## src/rtl/counter_seq_ctrl.sv

```systemverilog
// counter_seq_ctrl: command-driven sequencer owning a BW-bit wrap-around count register
module counter_seq_ctrl #(
   parameter int BW    = 3,
   parameter int CYC_W = 8
) (
   input  logic             clk_i,
   input  logic             rst_i,
   input  logic             cmd_valid_i,
   output logic             cmd_ready_o,
   input  logic [1:0]       cmd_op_i,
   input  logic [CYC_W-1:0] cmd_arg_i,
   input  logic             abort_i,
   output logic [BW-1:0]    counter_val_o,
   output logic             busy_o,
   output logic             done_o,
   output logic             aborted_o,
   output logic             wrap_o
);
   typedef enum logic [1:0] {S_IDLE = 2'd0, S_RUN = 2'd1, S_HOLD = 2'd2} state_t;
   localparam logic [1:0] OP_LOAD = 2'b10;
   localparam logic [1:0] OP_HOLD = 2'b11;
   state_t           state_q, state_d;
   logic [CYC_W-1:0] rem_q, rem_d;
   logic [BW-1:0]    cnt_q, cnt_d;
   logic             dn_q, dn_d, done_q, done_d, abrt_q, abrt_d, wrap_q, wrap_d;
   // state and registered pulse flops
   always_ff @(posedge clk_i or posedge rst_i) begin
      if (rst_i) begin
         state_q <= S_IDLE;
         rem_q   <= '0;
         cnt_q   <= '0;
         dn_q    <= 1'b0;
         done_q  <= 1'b0;
         abrt_q  <= 1'b0;
         wrap_q  <= 1'b0;
      end else begin
         state_q <= state_d;
         rem_q   <= rem_d;
         cnt_q   <= cnt_d;
         dn_q    <= dn_d;
         done_q  <= done_d;
         abrt_q  <= abrt_d;
         wrap_q  <= wrap_d;
      end
   end
   // next state: accept in IDLE, step/hold while active, abort beats the final step
   always_comb begin
      state_d = state_q;
      rem_d   = rem_q;
      cnt_d   = cnt_q;
      dn_d    = dn_q;
      done_d  = 1'b0;
      abrt_d  = 1'b0;
      wrap_d  = 1'b0;
      case (state_q)
         S_IDLE: begin
            if (cmd_valid_i) begin
               if (cmd_op_i == OP_LOAD) begin
                  cnt_d  = cmd_arg_i[BW-1:0];
                  done_d = 1'b1;
               end else if (cmd_arg_i == '0) begin
                  done_d = 1'b1;
               end else begin
                  state_d = (cmd_op_i == OP_HOLD) ? S_HOLD : S_RUN;
                  rem_d   = cmd_arg_i;
                  dn_d    = cmd_op_i[0];
               end
            end
         end
         default: begin
            if (abort_i) begin
               state_d = S_IDLE;
               rem_d   = '0;
               done_d  = 1'b1;
               abrt_d  = 1'b1;
            end else begin
               if (state_q == S_RUN) begin
                  cnt_d  = dn_q ? cnt_q - 1'b1 : cnt_q + 1'b1;
                  wrap_d = dn_q ? (cnt_q == '0) : (cnt_q == '1);
               end
               rem_d = rem_q - 1'b1;
               if (rem_q == CYC_W'(1)) begin
                  state_d = S_IDLE;
                  done_d  = 1'b1;
               end
            end
         end
      endcase
   end
   // outputs decoded from state and pulse flops
   always_comb begin
      cmd_ready_o   = (state_q == S_IDLE);
      busy_o        = (state_q != S_IDLE);
      counter_val_o = cnt_q;
      done_o        = done_q;
      aborted_o     = abrt_q;
      wrap_o        = wrap_q;
   end
endmodule

```

## config.mk

```make
export PLATFORM = ihp-sg13g2
export DESIGN_NAME = counter_seq_ctrl
export DESIGN_NICKNAME = d
export VERILOG_FILES = /design/src/rtl/counter_seq_ctrl.sv
export SDC_FILE = /design/constraint.sdc
export NUM_CORES = 1
export LEC_CHECK = 0
export BUFFER_PORTS_ARGS = -buffer_cell sg13g2_buf_2
export CORE_AREA = 17 17 80 83
export CTS_CLUSTER_SIZE = 6
export DETAILED_ROUTE_END_ITERATION = 16
export DIE_AREA = 0 0 97 100
export GPL_ROUTABILITY_DRIVEN = 0
export PLACE_DENSITY = 0.73
export REMOVE_ABC_BUFFERS = 1
export SYNTH_ARGS = -nofsm -noshare
export SYNTH_HDL_FRONTEND = slang
export SYNTH_SLANG_ARGS = --single-unit
```

## constraint.sdc

```tcl
create_clock -name clk_i -period 0.88 [get_ports clk_i]
set_input_delay 0.044 -clock clk_i [delete_from_list [all_inputs] [get_ports clk_i]]
set_output_delay 0.044 -clock clk_i [all_outputs]
set_load 0.02 [all_outputs]
```

Yosys cells after proc, flatten, opt, wreduce, memory -nomap -nowiden --
Index checks and enable logic that the tools add are counted.
Cells by class: $add $sub $neg 3, eq/ne operators 10, mux-type cells 30, bitwise gates (word level) 2, reductions and logical operators 10
Operator list (count):
- $mux W8 | 5
- $mux W3 | 6
- $mux W2 | 7
- $mux W1 | 12
- $reduce_and A4 Y1 | 3
- $eq A8 B1 Y1 const B | 1
- $logic_not A8 Y1 | 1
- $ne A2 B2 Y1 const B | 4
- $sub A8 B1 Y8 const B | 1
- $eq A2 B2 Y1 const B | 2
- $reduce_bool A2 Y1 | 2
- $add A3 B1 Y3 const B | 1
- $eq A3 B3 Y1 const B | 1
- $logic_not A3 Y1 | 1
- $reduce_and A3 Y1 | 1
- $reduce_bool A3 Y1 | 1
- $sub A3 B1 Y3 const B | 1
- $eq A2 B1 Y1 const B | 1
- $logic_not A2 Y1 | 1
- $ne A2 B1 Y1 const B | 1
- $not A1 Y1 | 2
Word-level totals: register bits 17, output and inout port bits 8

Longest topological paths before layout --
Gate-level depths: netlist (run 1).
depth after elaboration 6, depth in mapped cells 6

Worst setup path after synthesis (run 1) --
Ideal clock, no wire load.
path type reg-to-reg, from register state_q[0], to register cnt_q[2], in the netlist counter_val_o[2], arrival 0.746 ns, data required time 0.753 ns, path slack 0.006 ns, stages on the path, launching flop included 7, buffers on the path 1, clock period less this slack 0.874 ns, cell sequence dfrbpq_1 or2_2 buf_8 nor2_2 a21o_2 o21ai_1 a22oi_1
On the way: cells in the longest elaborated chain, start to end 3
RTL lines:
- start: declaration | RTL line 22 | state_t state_q, state_d;
- start signal: assignment | RTL line 37 | state_q <= state_d;
- $logic_not A2 Y1 or $eq A2 B1 Y1 (tied branches) | RTL line 55, 77
- $ne A2 B1 Y1 (no source line), or another cell as far along
- $reduce_and A4 Y1 (no source line)
- end signal: assignment | RTL line 39 | cnt_q <= cnt_d;
- end: declaration | RTL line 24 | logic [BW-1:0] cnt_q, cnt_d;
Several ways; a longest one is shown, not always the timed one. A chain may end at the register's enable or synchronous reset.

Final worst setup path (run 1) --
from register state_q[1], to register rem_q[1]
On the way: cells in the longest elaborated chain, start to end 3
RTL lines:
- $logic_not A2 Y1 (*) | RTL line 55 | case (state_q)
- $ne A2 B2 Y1 (no source line)
- $reduce_and A3 Y1 (no source line)
- end signal: assignment | RTL line 38 | rem_q <= rem_d;
- end: declaration | RTL line 23 | logic [CYC_W-1:0] rem_q, rem_d;
Every way passes the cells marked *; elsewhere a longest branch is shown, timed or not.

==> run summary, run 1 <==
Before antenna repair, the detailed router went through 4 iterations. The count of clock tree sinks came out at 17. The time the worst path needs with I/O delays and setup is roughly 0.95 ns. The largest vdd supply drop came out at 11.02 mV. The number of cells in the design after placement came out at roughly 160. The cell area power density is between 1000 and 1500 nW/µm². The sum of overflow across all layers after global routing came out at 0.

The longest individual stage delay on the worst path came out at between 0.2 and 0.25 ns. After synthesis, the largest family of logic cells by area is simple AND/OR/NAND/NOR gates. Dividing the detail-routed via count by the number of cells gives 6.061. Yosys attributes the largest share of cell area to sg13g2_dfrbpq_1 46%, sg13g2_o21ai_1 7.0%, sg13g2_a21oi_1 5.0%.

Synthesis produced 120 cells. The number of design rule violations left after detail routing is 0. In the synthesized netlist, the cells that appear most often are 17 x sg13g2_dfrbpq_1, 14 x sg13g2_o21ai_1, 10 x sg13g2_a21oi_1, 10 x sg13g2_inv_1, 10 x sg13g2_nand2_1. The signal arrival time at the worst endpoint came out at between 1 and 1.5 ns. The effective utilization at floorplan is 48.32%. The net count of the finished layout is between 150 and 200. The number of rows in the core area is 16. Traced cell by cell, the critical path runs through or2_2, buf_8, a21oi_2, buf_2, a21oi_2, o21ai_1. The flow ran to the end, but the final reports show violations. The number of global-route vias before repair is 1078. The fraction of the cycle the final worst path needs is 107.6%. The cell with the most instances after synthesis is sg13g2_dfrbpq_1. The clock tree synthesis step divided the H-tree into 2 levels. The placed cell area came out at around 2200 µm². The cell taking the most area after synthesis is sg13g2_dfrbpq_1. The highest clock rate came out at between 1 and 1.5 GHz.

The multiplexer share of the synthesized area came out at between 1.5 and 2%. At the later pin of the worst-skew pair, clock insertion delay measures 0.19 ns. The initial DRC count came out at between 100 and 150.

The global-route wire length before repair came out at between 6000 and 7000 µm. The checks that failed: negative setup slack. The layout-stage area growth over the synthesis result is 32.84%. The total wirelength of the detailed-routed design came out at 4264 µm. The worst setup slack after layout came out at -0.06722 ns. The number of hold violations in the final report is 0. Setup repair after global routing could not meet its margin everywhere. The number of register bits inferred by synthesis is 17. The count of fill cells added during filler insertion is 198.

The average size of a mapped cell is around 15 µm². The largest individual stage delay along the critical path comes from the cell sg13g2_dfrbpq_2. The count of buffers added on input and output ports is 21. The number of max-cap violations is 0. The detailed placer's ending HPWL is about 3100 µm. The die area is around 9700 µm². The cell family contributing the most delay on the critical path is buffers and inverters.

The critical path is of the flip-flop to flip-flop type. The path class of the tightest hold or removal check is input pin to flip-flop. At the pin with the least slew margin, the transition time is roughly 0.23 ns. The tree is rooted in a sg13g2_buf_2. The region available for standard cell placement spans ~3800 µm². The critical path required time came out at about 0.94 ns. Measured along the x axis, the die boundary spans a little under 100 µm. Along the worst path, the maximum fanout reaches 5. The number of failing setup endpoints in the final timing report came out at 12.

The buffer levels on the longest clock path came out at 2. The number of antenna violations at the first check in global routing was 0. The number of vias in the routed layout is approximately 1100. Pin placement for this block handled 22 I/O pins.

For this design, the CTS-stage hold fixing added 0 buffers. TritonCTS built the clock tree. The startpoint type of the worst setup path is a flip-flop. Once detail routing completed, the nets flagged for antenna violations numbered 0. The maximum number of pins on one net before global-route repair came out at 9. The total power consumption of the routed design is approximately 2.8 mW. The count of yosys warnings during synthesis is 1.

The share of final-layout standard cells stronger than drive strength 1 came out at around a third. Once layout is complete, the cells apart from fillers number between 150 and 200. The share of the synthesized area in the top cell type is a little under half. The predominant post-synthesis flop cell is sg13g2_dfrbpq_1.

The TritonCTS buffer count came out at 5. The synthesized-area fraction occupied by ao, oa, aoi and oai cells came out at between 10% and 20%. During tapcell insertion the tool placed 0 well taps. The distinct cell type count of the synthesized netlist is 29. The die is ~100 µm tall. The headroom to the max-slew limit came out at 90.64%.

The most frequent cell on the critical path is sg13g2_a21oi_2. The reported leakage power is a little under 100 nW. The area share of xor/xnor cells in the synthesized design came out at less than 1%. Together, buffers and inverters on the worst path number 2. The max-slew violation count is 0. STA classifies the critical path endpoint as a flip-flop. The mean routed wirelength per cell is around 24 µm. The clock transition at the register clock pins on the worst setup and hold paths after CTS came out at around 0.060 ns. The overall fraction of global-route tracks in use came out at 6.441%. The max-fanout violation count came out at 0. On the final layout, the worst clock skew is around 0.013 ns. Of the synthesized area, sequential elements account for 45.68%.

The fraction of the mapped netlist area in simple logic gates came out at 26.97%. The post-route cell area came out at ~2400 µm². The antenna cell count is 0.

The summed instance area of the synthesized netlist came out at approximately 1800 µm².
-- path summary, 6_finish.rpt --
| check | to | depth (start not counted) | start | slack [ns] |
|---|---|---|---|---|
| max in group asynchronous | rem_q[3] | 3 | rst_i | 0.47 |
| min | dn_q | 2 | cmd_op_i[0] | 0.05 |
| min reg2reg | rem_q[4] | 2 | rem_q[4] | 0.32 |
| max | rem_q[1] | 6 | state_q[1] | -0.07 |
| max reg2reg | rem_q[1] | 6 | state_q[1] | -0.07 |
| min in group asynchronous | rem_q[7] | 2 | rst_i | 0.10 |
-- metrics by stage --
step | worst slack (ns) | hold slack (ns) | util, % | setup TNS, ns
2_1_floorplan | -0.04867 | 0.1305 | - | -0.1646
3_3_place_gp | -0.02513 | 0.2472 | 57.64 | -0.09437
3_5_place_dp | -0.06281 | 0.2405 | 57.64 | -0.2792
4_1_cts | -0.02945 | 0.04358 | 60.91 | -0.1382
5_1_grt | -0.1280 | 0.02586 | 64.18 | -1.149
6_report | -0.06722 | 0.05264 | 64.18 | -0.5054
-- sequential cells by signal, indices dropped and copies added, names as in the netlist --
register / flops
aborted_o: 1
counter_val_o: 3
done_o: 1
dn_q: 1
rem_q: 8
state_q: 2
wrap_o: 1
-- routing by layer --
layer	global-route usage, %	up-vias	wire length, µm
Metal5	0	-	0
Metal2	17.10	512	2290
Metal1	-	550	-
Metal3	9.495	29	1793
Metal4	0.3729	0	180
-- cells in the final DEF (no fill, tap or decap), drive strengths merged --
cell type and n:
or2 2, o21ai 14, inv 14, a22oi 7, nand3b 1, nand3 5
nand4 1, and2 6, nor2 11, mux2 2, xor2 1, buf 59
nor4 4, a21oi 11, nor3 5, nand2 12, nor2b 1, dfrbpq 17
nand2b 4, a21o 2, a221oi 1
-- logic make-up (layout without fill, tap and decap cells) --
kind of cell / Yosys count / after routing
compound gates: 35 / 35
buf+inv: 13 / 73
flops: 17 / 17
xor+xnor: 1 / 1
mux: 2 / 2
simple gates: 52 / 52
-- power by group --
group / total, mW / internal, mW / switching [mW]
clock: 0.300 / 0.123 / 0.177
combinational: 0.993 / 0.457 / 0.536
sequential: 1.50 / 1.36 / 0.139
total: 2.79 / 1.94 / 0.851
-- layout make-up --
| type | instances | area (µm²) | area share, % |
|---|---|---|---|
| flip-flops and latches | 17 | 840.1 | 34.68 |
| repair buffers | 54 | 508.0 | 20.97 |
| multi-input cells | 90 | 947.1 | 39.10 |
| inverters | 11 | 65.32 | 2.697 |
| clock buffers | 5 | 45.36 | 1.873 |
| clock inverters | 3 | 16.33 | 0.6742 |
-- repair_timing --
item / in CTS / in global routing
gates cloned: 0 / 0
setup endpoints to repair: 10 / 17
gates resized for setup: 7 / 17
pin swaps: 13 / 12
setup buffers: 6 / 3
endpoints found under the hold margin: 0 / 0
Power figures use the tool's default switching activity.
==> run 2, diff against run 1 <==
- ABC_AREA: not set -> 1
- CORE_AREA: 17 17 80 83 -> 17 17 82 85
- DIE_AREA: 0 0 97 100 -> 0 0 99 102
- PLACE_DENSITY: 0.73 -> 0.74
==> run summary, run 2 <==
The count of yosys warnings during synthesis was 1 (unchanged). The count of clock tree sinks is 17 (unchanged). The distinct cell type count of the synthesized netlist came out at 22 (-24%). The detail-routed via count per cell is 5.450 (-10%).

The number of failing setup endpoints in the final timing report is 14 (+2). The cell with the most instances after synthesis is sg13g2_nand2_1. The number of global-route vias before repair was 1156 (+7.2%). TritonCTS built the clock tree.

For this run, the leading register cell type out of synthesis is sg13g2_dfrbpq_1. The largest register by flop count is rem_q. The iteration count of the initial detailed-routing pass is 4 (unchanged). The number of nets in the layout came out at 231 (+20%). STA classifies the critical path endpoint as a flip-flop.

The sum of overflow across all layers after global routing came to 0 (unchanged). The number of max-cap violations is 0 (unchanged). The slowest stage of the critical path is the sg13g2_dfrbpq_2 cell.

The number of design rule violations left after detail routing is 0 (unchanged). The clock latency on the worst-skew pair came out at 0.20 ns (about the same). The detailed placer's ending HPWL was 3219 µm (+3.6%).

The number of cells in the design after placement came to 195 (+20%). The max-slew violation count is 0 (unchanged). The height of the die is 102 µm (+2.0%). The total number of tap cells was 0 (unchanged). The cell area power density is 1645 nW/µm² (+43%). The count of non-filler cells in the finished layout is 218 (+21%). The total wirelength of the detailed-routed design came to 4268 µm (about the same).

The width of the chip is 99 µm (+2.1%). After synthesis, the most frequently instantiated cells are 28 x sg13g2_nand2_1, 17 x sg13g2_dfrbpq_1, 16 x sg13g2_inv_1. The top cell types in the final layout, fill and taps aside, are 36 x sg13g2_buf_1, 30 x sg13g2_buf_2, 27 x sg13g2_nand2_1, 19 x sg13g2_inv_1. The post-route cell area is 2658 µm² (+9.7%).

The final total negative setup slack is -0.3991 ns (+0.1063 ns). The area of the core is 4133 µm² (+9.5%). The share of final-layout standard cells stronger than drive strength 1 is 29.82% (-3.5 points). The global-route wire length before repair is 6746 µm (+1.6%).

The reported leakage power is 105.4 nW (+6.2%). In this run the clock root is driven by a sg13g2_buf_2. The startpoint of the worst setup timing path is state_q[0]. The maximum level of the CTS H-tree came out at 2 (unchanged). The cell taking the most area after synthesis is sg13g2_dfrbpq_1. The average size of a mapped cell came out at 13.81 µm² (-9.1%).

The fraction of the cycle the final worst path needs is 105.6% (-2.1 points). The number of hold violations in the final report came out at 0 (unchanged). Traced cell by cell, the critical path runs through inv_4, nand2_2, buf_1, nor2_2, nand2_2, buf_1, o21ai_1.

The clock tree skew after final layout is 0.01106 ns (-0.001849 ns). The number of flip-flops in the largest register came out at 8 (unchanged). STA classifies the critical path startpoint as a flip-flop. The longest individual stage delay on the worst path is 0.21 ns (about the same). The worst setup slack after layout came out at -0.04889 ns (+0.01833 ns). The clock transition at the register clock pins on the worst setup and hold paths after CTS came to 0.06 ns (about the same). The number of vias in the routed layout came to 1188 (+8.9%). The time the worst path needs with I/O delays and setup was 0.9289 ns (-0.01833 ns). The worst min-delay path class is input pin to flip-flop.

The most common library cell in the layout ignoring fill and taps is sg13g2_buf_1. The count of input and output buffers came out at 21 (unchanged). The effective utilization at floorplan was 48.77% (+0.45 points). The final reports fail on negative setup slack. The TritonCTS buffer count came out at 5 (unchanged). The buffer levels on the longest clock path is 2 (unchanged). The mean routed wirelength per cell came to 19.58 µm (-17%). The actual slew at the worst max-slew pin came out at 0.2360 ns (+0.001420 ns). The run finished, with violations left. The number of rows in the core area is 17 (+1). The final-layout worst hold slack is 0.05994 ns (+0.007298 ns). The total power consumption of the routed design came to 4.372 mW (+57%). The worst setup path is of the flip-flop to flip-flop kind.

The area growth from synthesis to layout is 31.86%. The number of register bits inferred by synthesis came out at 17 (unchanged). The placed cell area came to 2379 µm² (+9.3%). The overall fraction of global-route tracks in use is 6.162% (-0.28 points). The antenna cell count is 0 (unchanged). The number of antenna violations at the first check in global routing is 0 (unchanged). The die area is 10100 µm² (+4.1%). Setup repair after global routing could not meet its margin everywhere.

The antenna violation net count after detailed routing came out at 0 (unchanged). The maximum fanout along the worst path is 5 (unchanged). The share of the synthesized area in the top cell type came out at 41.32% (-4.4 points). The startpoint identified for the worst register-to-register timing path is state_q[0]. The post-placement setup slack came to -0.05181 ns (+0.01101 ns). After synthesis, the cell types taking the most area are sg13g2_dfrbpq_1 41%, sg13g2_nand2_1 10%, sg13g2_nand3_1 5.4%. The synthesized instance count is 146 (+22%). The critical path required time is 0.96 ns (+0.02 ns). The initial DRC count is 83 (-38%). The beginning of the worst hold path is cmd_op_i[0]. The headroom to the max-slew limit is 90.59% (about the same). The highest clock rate was 1.077 GHz (+2.0%).

The number of placed I/O pins was 22 (unchanged). The final standard cell utilization of the core is 64.31% (+0.13 points). The signal arrival time at the worst endpoint is 1.01 ns (about the same). The part of the Yosys area used for sequential elements came out at 41.32% (-4.4 points).

The largest vdd supply drop is 27.21 mV (+150%). The maximum number of pins on one net before global-route repair came out at 9 (unchanged). The max-fanout violation count came out at 0 (unchanged). The summed instance area of the synthesized netlist is 2016 µm² (+11%).
run 2: cell count changes in the layout (fill, tap and decap cells not counted), sizes merged, moves of 3 or more:
cell / change
nand2: +25
buf: +12
inv: +8
nand3: +7
and2: -6
a21oi: -4
nor2: +4
nor4: -4
xnor2: +4
nor2b: +3
run 2: kinds of logic after synthesis:
group           after synthesis  synth area share (%)
flops                        17                 41.32
simple gates                 80                 35.38
compound gates               24                 11.78
buf+inv                      21                 8.642
xor+xnor                      4                 2.881
run 2: critical path: cells and delay by family (launching register included):
family	cells	cell delay, ns
buf+inv	3	0.23
compound gates	1	0.07
flops	1	0.21
simple gates	3	0.31
run 2: path summary, 6_finish.rpt:
check                                        end  slack [ns]  cells after the start
min in group asynchronous             state_q[1]        0.10                      2
worst min-delay path                        dn_q        0.06                      3
worst min register to register            wrap_o        0.30                      1
worst max-delay path                        dn_q       -0.05                      7
worst max register to register              dn_q       -0.05                      7
max in group asynchronous       counter_val_o[0]        0.48                      3
run 2: routing by layer:
metal | vias up | global-route usage [%] | wire, µm
Metal4 | 0 | 0 | 226
Metal5 | - | 0 | 0
Metal3 | 51 | 9.773 | 1721
Metal1 | 629 | - | -
Metal2 | 508 | 15.38 | 2320
run 2: layout make-up:
cell class              instances  area (µm²)
fillers                       234        1475
multi-input cells             108        1022
flip-flops and latches         17       841.9
repair buffers                 66       606.0
inverters                      19       127.0
clock buffers                   5       45.36
clock inverters                 3       16.33
run 2: power by group:
group / switching, mW / internal, mW
sequential: 0.179 / 1.55
combinational: 1.24 / 1.10
clock: 0.181 / 0.123
total: 1.60 / 2.78
run 2: what timing repair did:
| item | CTS | global route |
|---|---|---|
| hold buffers | 0 | 0 |
| setup buffers | 11 | 6 |
| pin swaps | 11 | 9 |
| endpoints found under the setup margin | 14 | 17 |
| cloned | 0 | 0 |
| gates resized for setup | 9 | 13 |
==> run 3, diff against run 2 <==
==> constraint.sdc (replaced) <==
create_clock -name clk_i -period 0.88 [get_ports clk_i]
set_input_delay 0.132 -clock clk_i [delete_from_list [all_inputs] [get_ports clk_i]]
set_output_delay 0.132 -clock clk_i [all_outputs]
set_load 0.02 [all_outputs]
==> run summary, run 3 (same netlist as run 2, synthesis figures left out) <==
The post-route cell area is 2785 µm² (+4.8%). The total length of routed Metal4 wires is 223 µm (-1.3%). The actual slew at the worst max-slew pin came to 0.2341 ns (-0.001918 ns). The buffer levels on the longest clock path came out at 2 (unchanged).

The number of global-route vias before repair was 1157 (+0.087%). The highest clock rate is 1.029 GHz (-4.4%). The run finished, with violations left. Ranked by flip-flop count, first place goes to rem_q. The maximum level of the CTS H-tree is 2 (unchanged).

The number of max-cap violations was 0 (unchanged). The iteration count of the initial detailed-routing pass was 4 (unchanged). The fraction of the cycle the final worst path needs came out at 110.4% (+4.8 points). The number of nets in the layout is 237 (+2.6%). The clock latency on the worst-skew pair was 0.20 ns (about the same).

The headroom to the max-slew limit came out at 90.66% (about the same). Leaving out fill and tap cells, the most frequent cells in the layout are 39 x sg13g2_buf_1, 31 x sg13g2_buf_2, 22 x sg13g2_nand2_1, 18 x sg13g2_inv_1, 15 x sg13g2_nand2_2. The number of rows in the core area was 17 (unchanged). The count of clock tree sinks came out at 17 (unchanged). The setup path with the least slack is of type flip-flop to output pin. The area of the core is 4133 µm² (unchanged).

The number of flip-flops in the largest register came to 8 (unchanged). The max-fanout violation count came out at 0 (unchanged). The height of the die came out at 102 µm (unchanged). The initial DRC count is 88 (+6.0%).

The post-placement setup slack came out at -0.07169 ns (-0.01988 ns). The antenna violation net count after detailed routing came out at 0 (unchanged). The placed cell area is 2448 µm² (+2.9%). The signal arrival time at the worst endpoint is 0.84 ns (-0.17 ns). CTS placed an instance of sg13g2_buf_2 at the clock tree root. The global-route wire length before repair is 6638 µm (-1.6%). TritonCTS built the clock tree. The mean routed wirelength per cell came out at 19.49 µm (-0.47%).

The number of antenna violations at the first check in global routing is 0 (unchanged). The reported leakage power was 102.3 nW (-2.9%). The checks that failed: negative setup slack.

The area growth from synthesis to layout is 38.16%. The total wirelength of the detailed-routed design came to 4365 µm (+2.3%). The share of final-layout standard cells stronger than drive strength 1 is 35.27% (+5.5 points). The detail-routed via count per cell is 5.482 (+0.60%). The effective utilization at floorplan is 48.77% (unchanged). The max-slew violation count is 0 (unchanged). The largest vdd supply drop is 14.55 mV (-47%). The critical path required time came out at 0.75 ns (-0.21 ns). The antenna cell count came to 0 (unchanged).

The overall fraction of global-route tracks in use came out at 6.162% (unchanged). The cell area power density came out at 1638 nW/µm² (-0.44%). The total number of tap cells came out at 0 (unchanged). The clock tree skew after final layout came out at 0.006856 ns (-0.004206 ns). The number of cells on the worst reg-to-reg path came to 9 (+2).

The worst setup path is launched from a flip-flop. The maximum number of pins on one net before global-route repair is 9 (unchanged). The number of design rule violations left after detail routing is 0 (unchanged).

The number of hold buffers added after cts came out at 0 (unchanged). The die area came out at 10100 µm² (unchanged). The width of the chip came to 99 µm (unchanged). The worst setup slack after layout came out at -0.09155 ns (-0.04266 ns). The number of vias in the routed layout came out at 1228 (+3.4%).

Setup repair after global routing could not meet its margin everywhere. The number of placed I/O pins is 22 (unchanged). The detailed placer's ending HPWL is 3164 µm (-1.7%). The time the worst path needs with I/O delays and setup is 0.9715 ns (+0.04266 ns).

The count of input and output buffers came to 21 (unchanged). The final standard cell utilization of the core came to 67.38% (+3.1 points). The worst setup path is captured at an output pin. The sum of routed wire segments on Metal2 is 2311 µm (-0.39%). The number of failing setup endpoints in the final timing report was 16 (+2). The total power consumption of the routed design came out at 4.561 mW (+4.3%). Leaving out fill and tap cells, the most frequent cell in the layout is sg13g2_buf_1.

The number of cells on the worst hold path came out at 3 (unchanged). The amount of wire on Metal3 after detailed routing is 1829 µm (+6.3%). The TritonCTS buffer count is 5 (unchanged). The number of hold violations in the final report is 0 (unchanged). The min-delay analysis places its worst path in the category input pin to flip-flop. The maximum fanout along the worst path is 4 (-1).

The sum of overflow across all layers after global routing came to 0 (unchanged). The clock transition at the register clock pins on the worst setup and hold paths after CTS is 0.06 ns (about the same).
-- run 3: changes by cell type in the layout (fill, tap and decap cells not counted), moves of 2 or more --
cell,previous run,this run
sg13g2_nor2b_2,1,3
sg13g2_nand2_2,10,15
sg13g2_buf_1,36,39
sg13g2_nand2_1,27,22
sg13g2_buf_8,5,7
sg13g2_nor2b_1,3,1
-- run 3: report_power, final --
| part | switching [mW] | internal [mW] | total [mW] |
|---|---|---|---|
| combinational | 1.28 | 1.22 | 2.50 |
| clock | 0.190 | 0.123 | 0.313 |
| sequential | 0.192 | 1.55 | 1.75 |
| total | 1.67 | 2.90 | 4.56 |
-- run 3: critical path, stage by stage (launching register included) --
cell	delay, ns
sg13g2_dfrbpq_2	0.21
sg13g2_inv_4	0.03
sg13g2_nand2_2	0.11
sg13g2_buf_1	0.11
sg13g2_buf_8	0.08
sg13g2_buf_2	0.09
-- run 3: path summary, 6_finish.rpt --
kind                                        from    endpoint  slack (ns)
max in group asynchronous                  rst_i    rem_q[1]        0.43
min in group asynchronous                  rst_i  state_q[1]        0.15
worst max-delay path                  state_q[1]      busy_o       -0.09
worst min register to register  counter_val_o[2]      wrap_o        0.29
worst min-delay path                 cmd_op_i[0]        dn_q        0.14
worst max register to register        state_q[1]  state_q[0]       -0.09
-- run 3: what timing repair did --
action	CTS	global route
pin swaps	4	10
resized for setup	13	20
setup buffers	8	6
endpoints found under the setup margin	14	17
-- run 3: metal layers --
layer / share of wire (%) / GRT usage (%) / vias to the layer above
Metal1: - / - / 642
Metal2: 53 / 15.85 / 553
Metal3: 42 / 9.402 / 33
Metal4: 5.1 / 0 / 0
Metal5: 0 / 0 / -
-- run 3: layout make-up --
cell class / instances / area (µm²)
Sequential cell: 17 / 843.7
Fill cell: 218 / 1348
Clock buffer: 5 / 45.36
Inverter: 19 / 139.7
Clock inverter: 3 / 16.33
Timing Repair Buffer: 72 / 684.0
Multi-Input combinational cell: 108 / 1056
-- run 3: through the flow --
stage | hold slack, ns | setup TNS, ns | cells
floorplan | 0.2416 | -0.9539 | 144
finish | 0.1447 | -0.6090 | 224
detailed placement | 0.2783 | -0.3800 | 202
global placement | 0.2723 | -0.09061 | 202
global route | 0.1294 | -1.748 | 224
CTS | 0.1447 | -0.1498 | 218
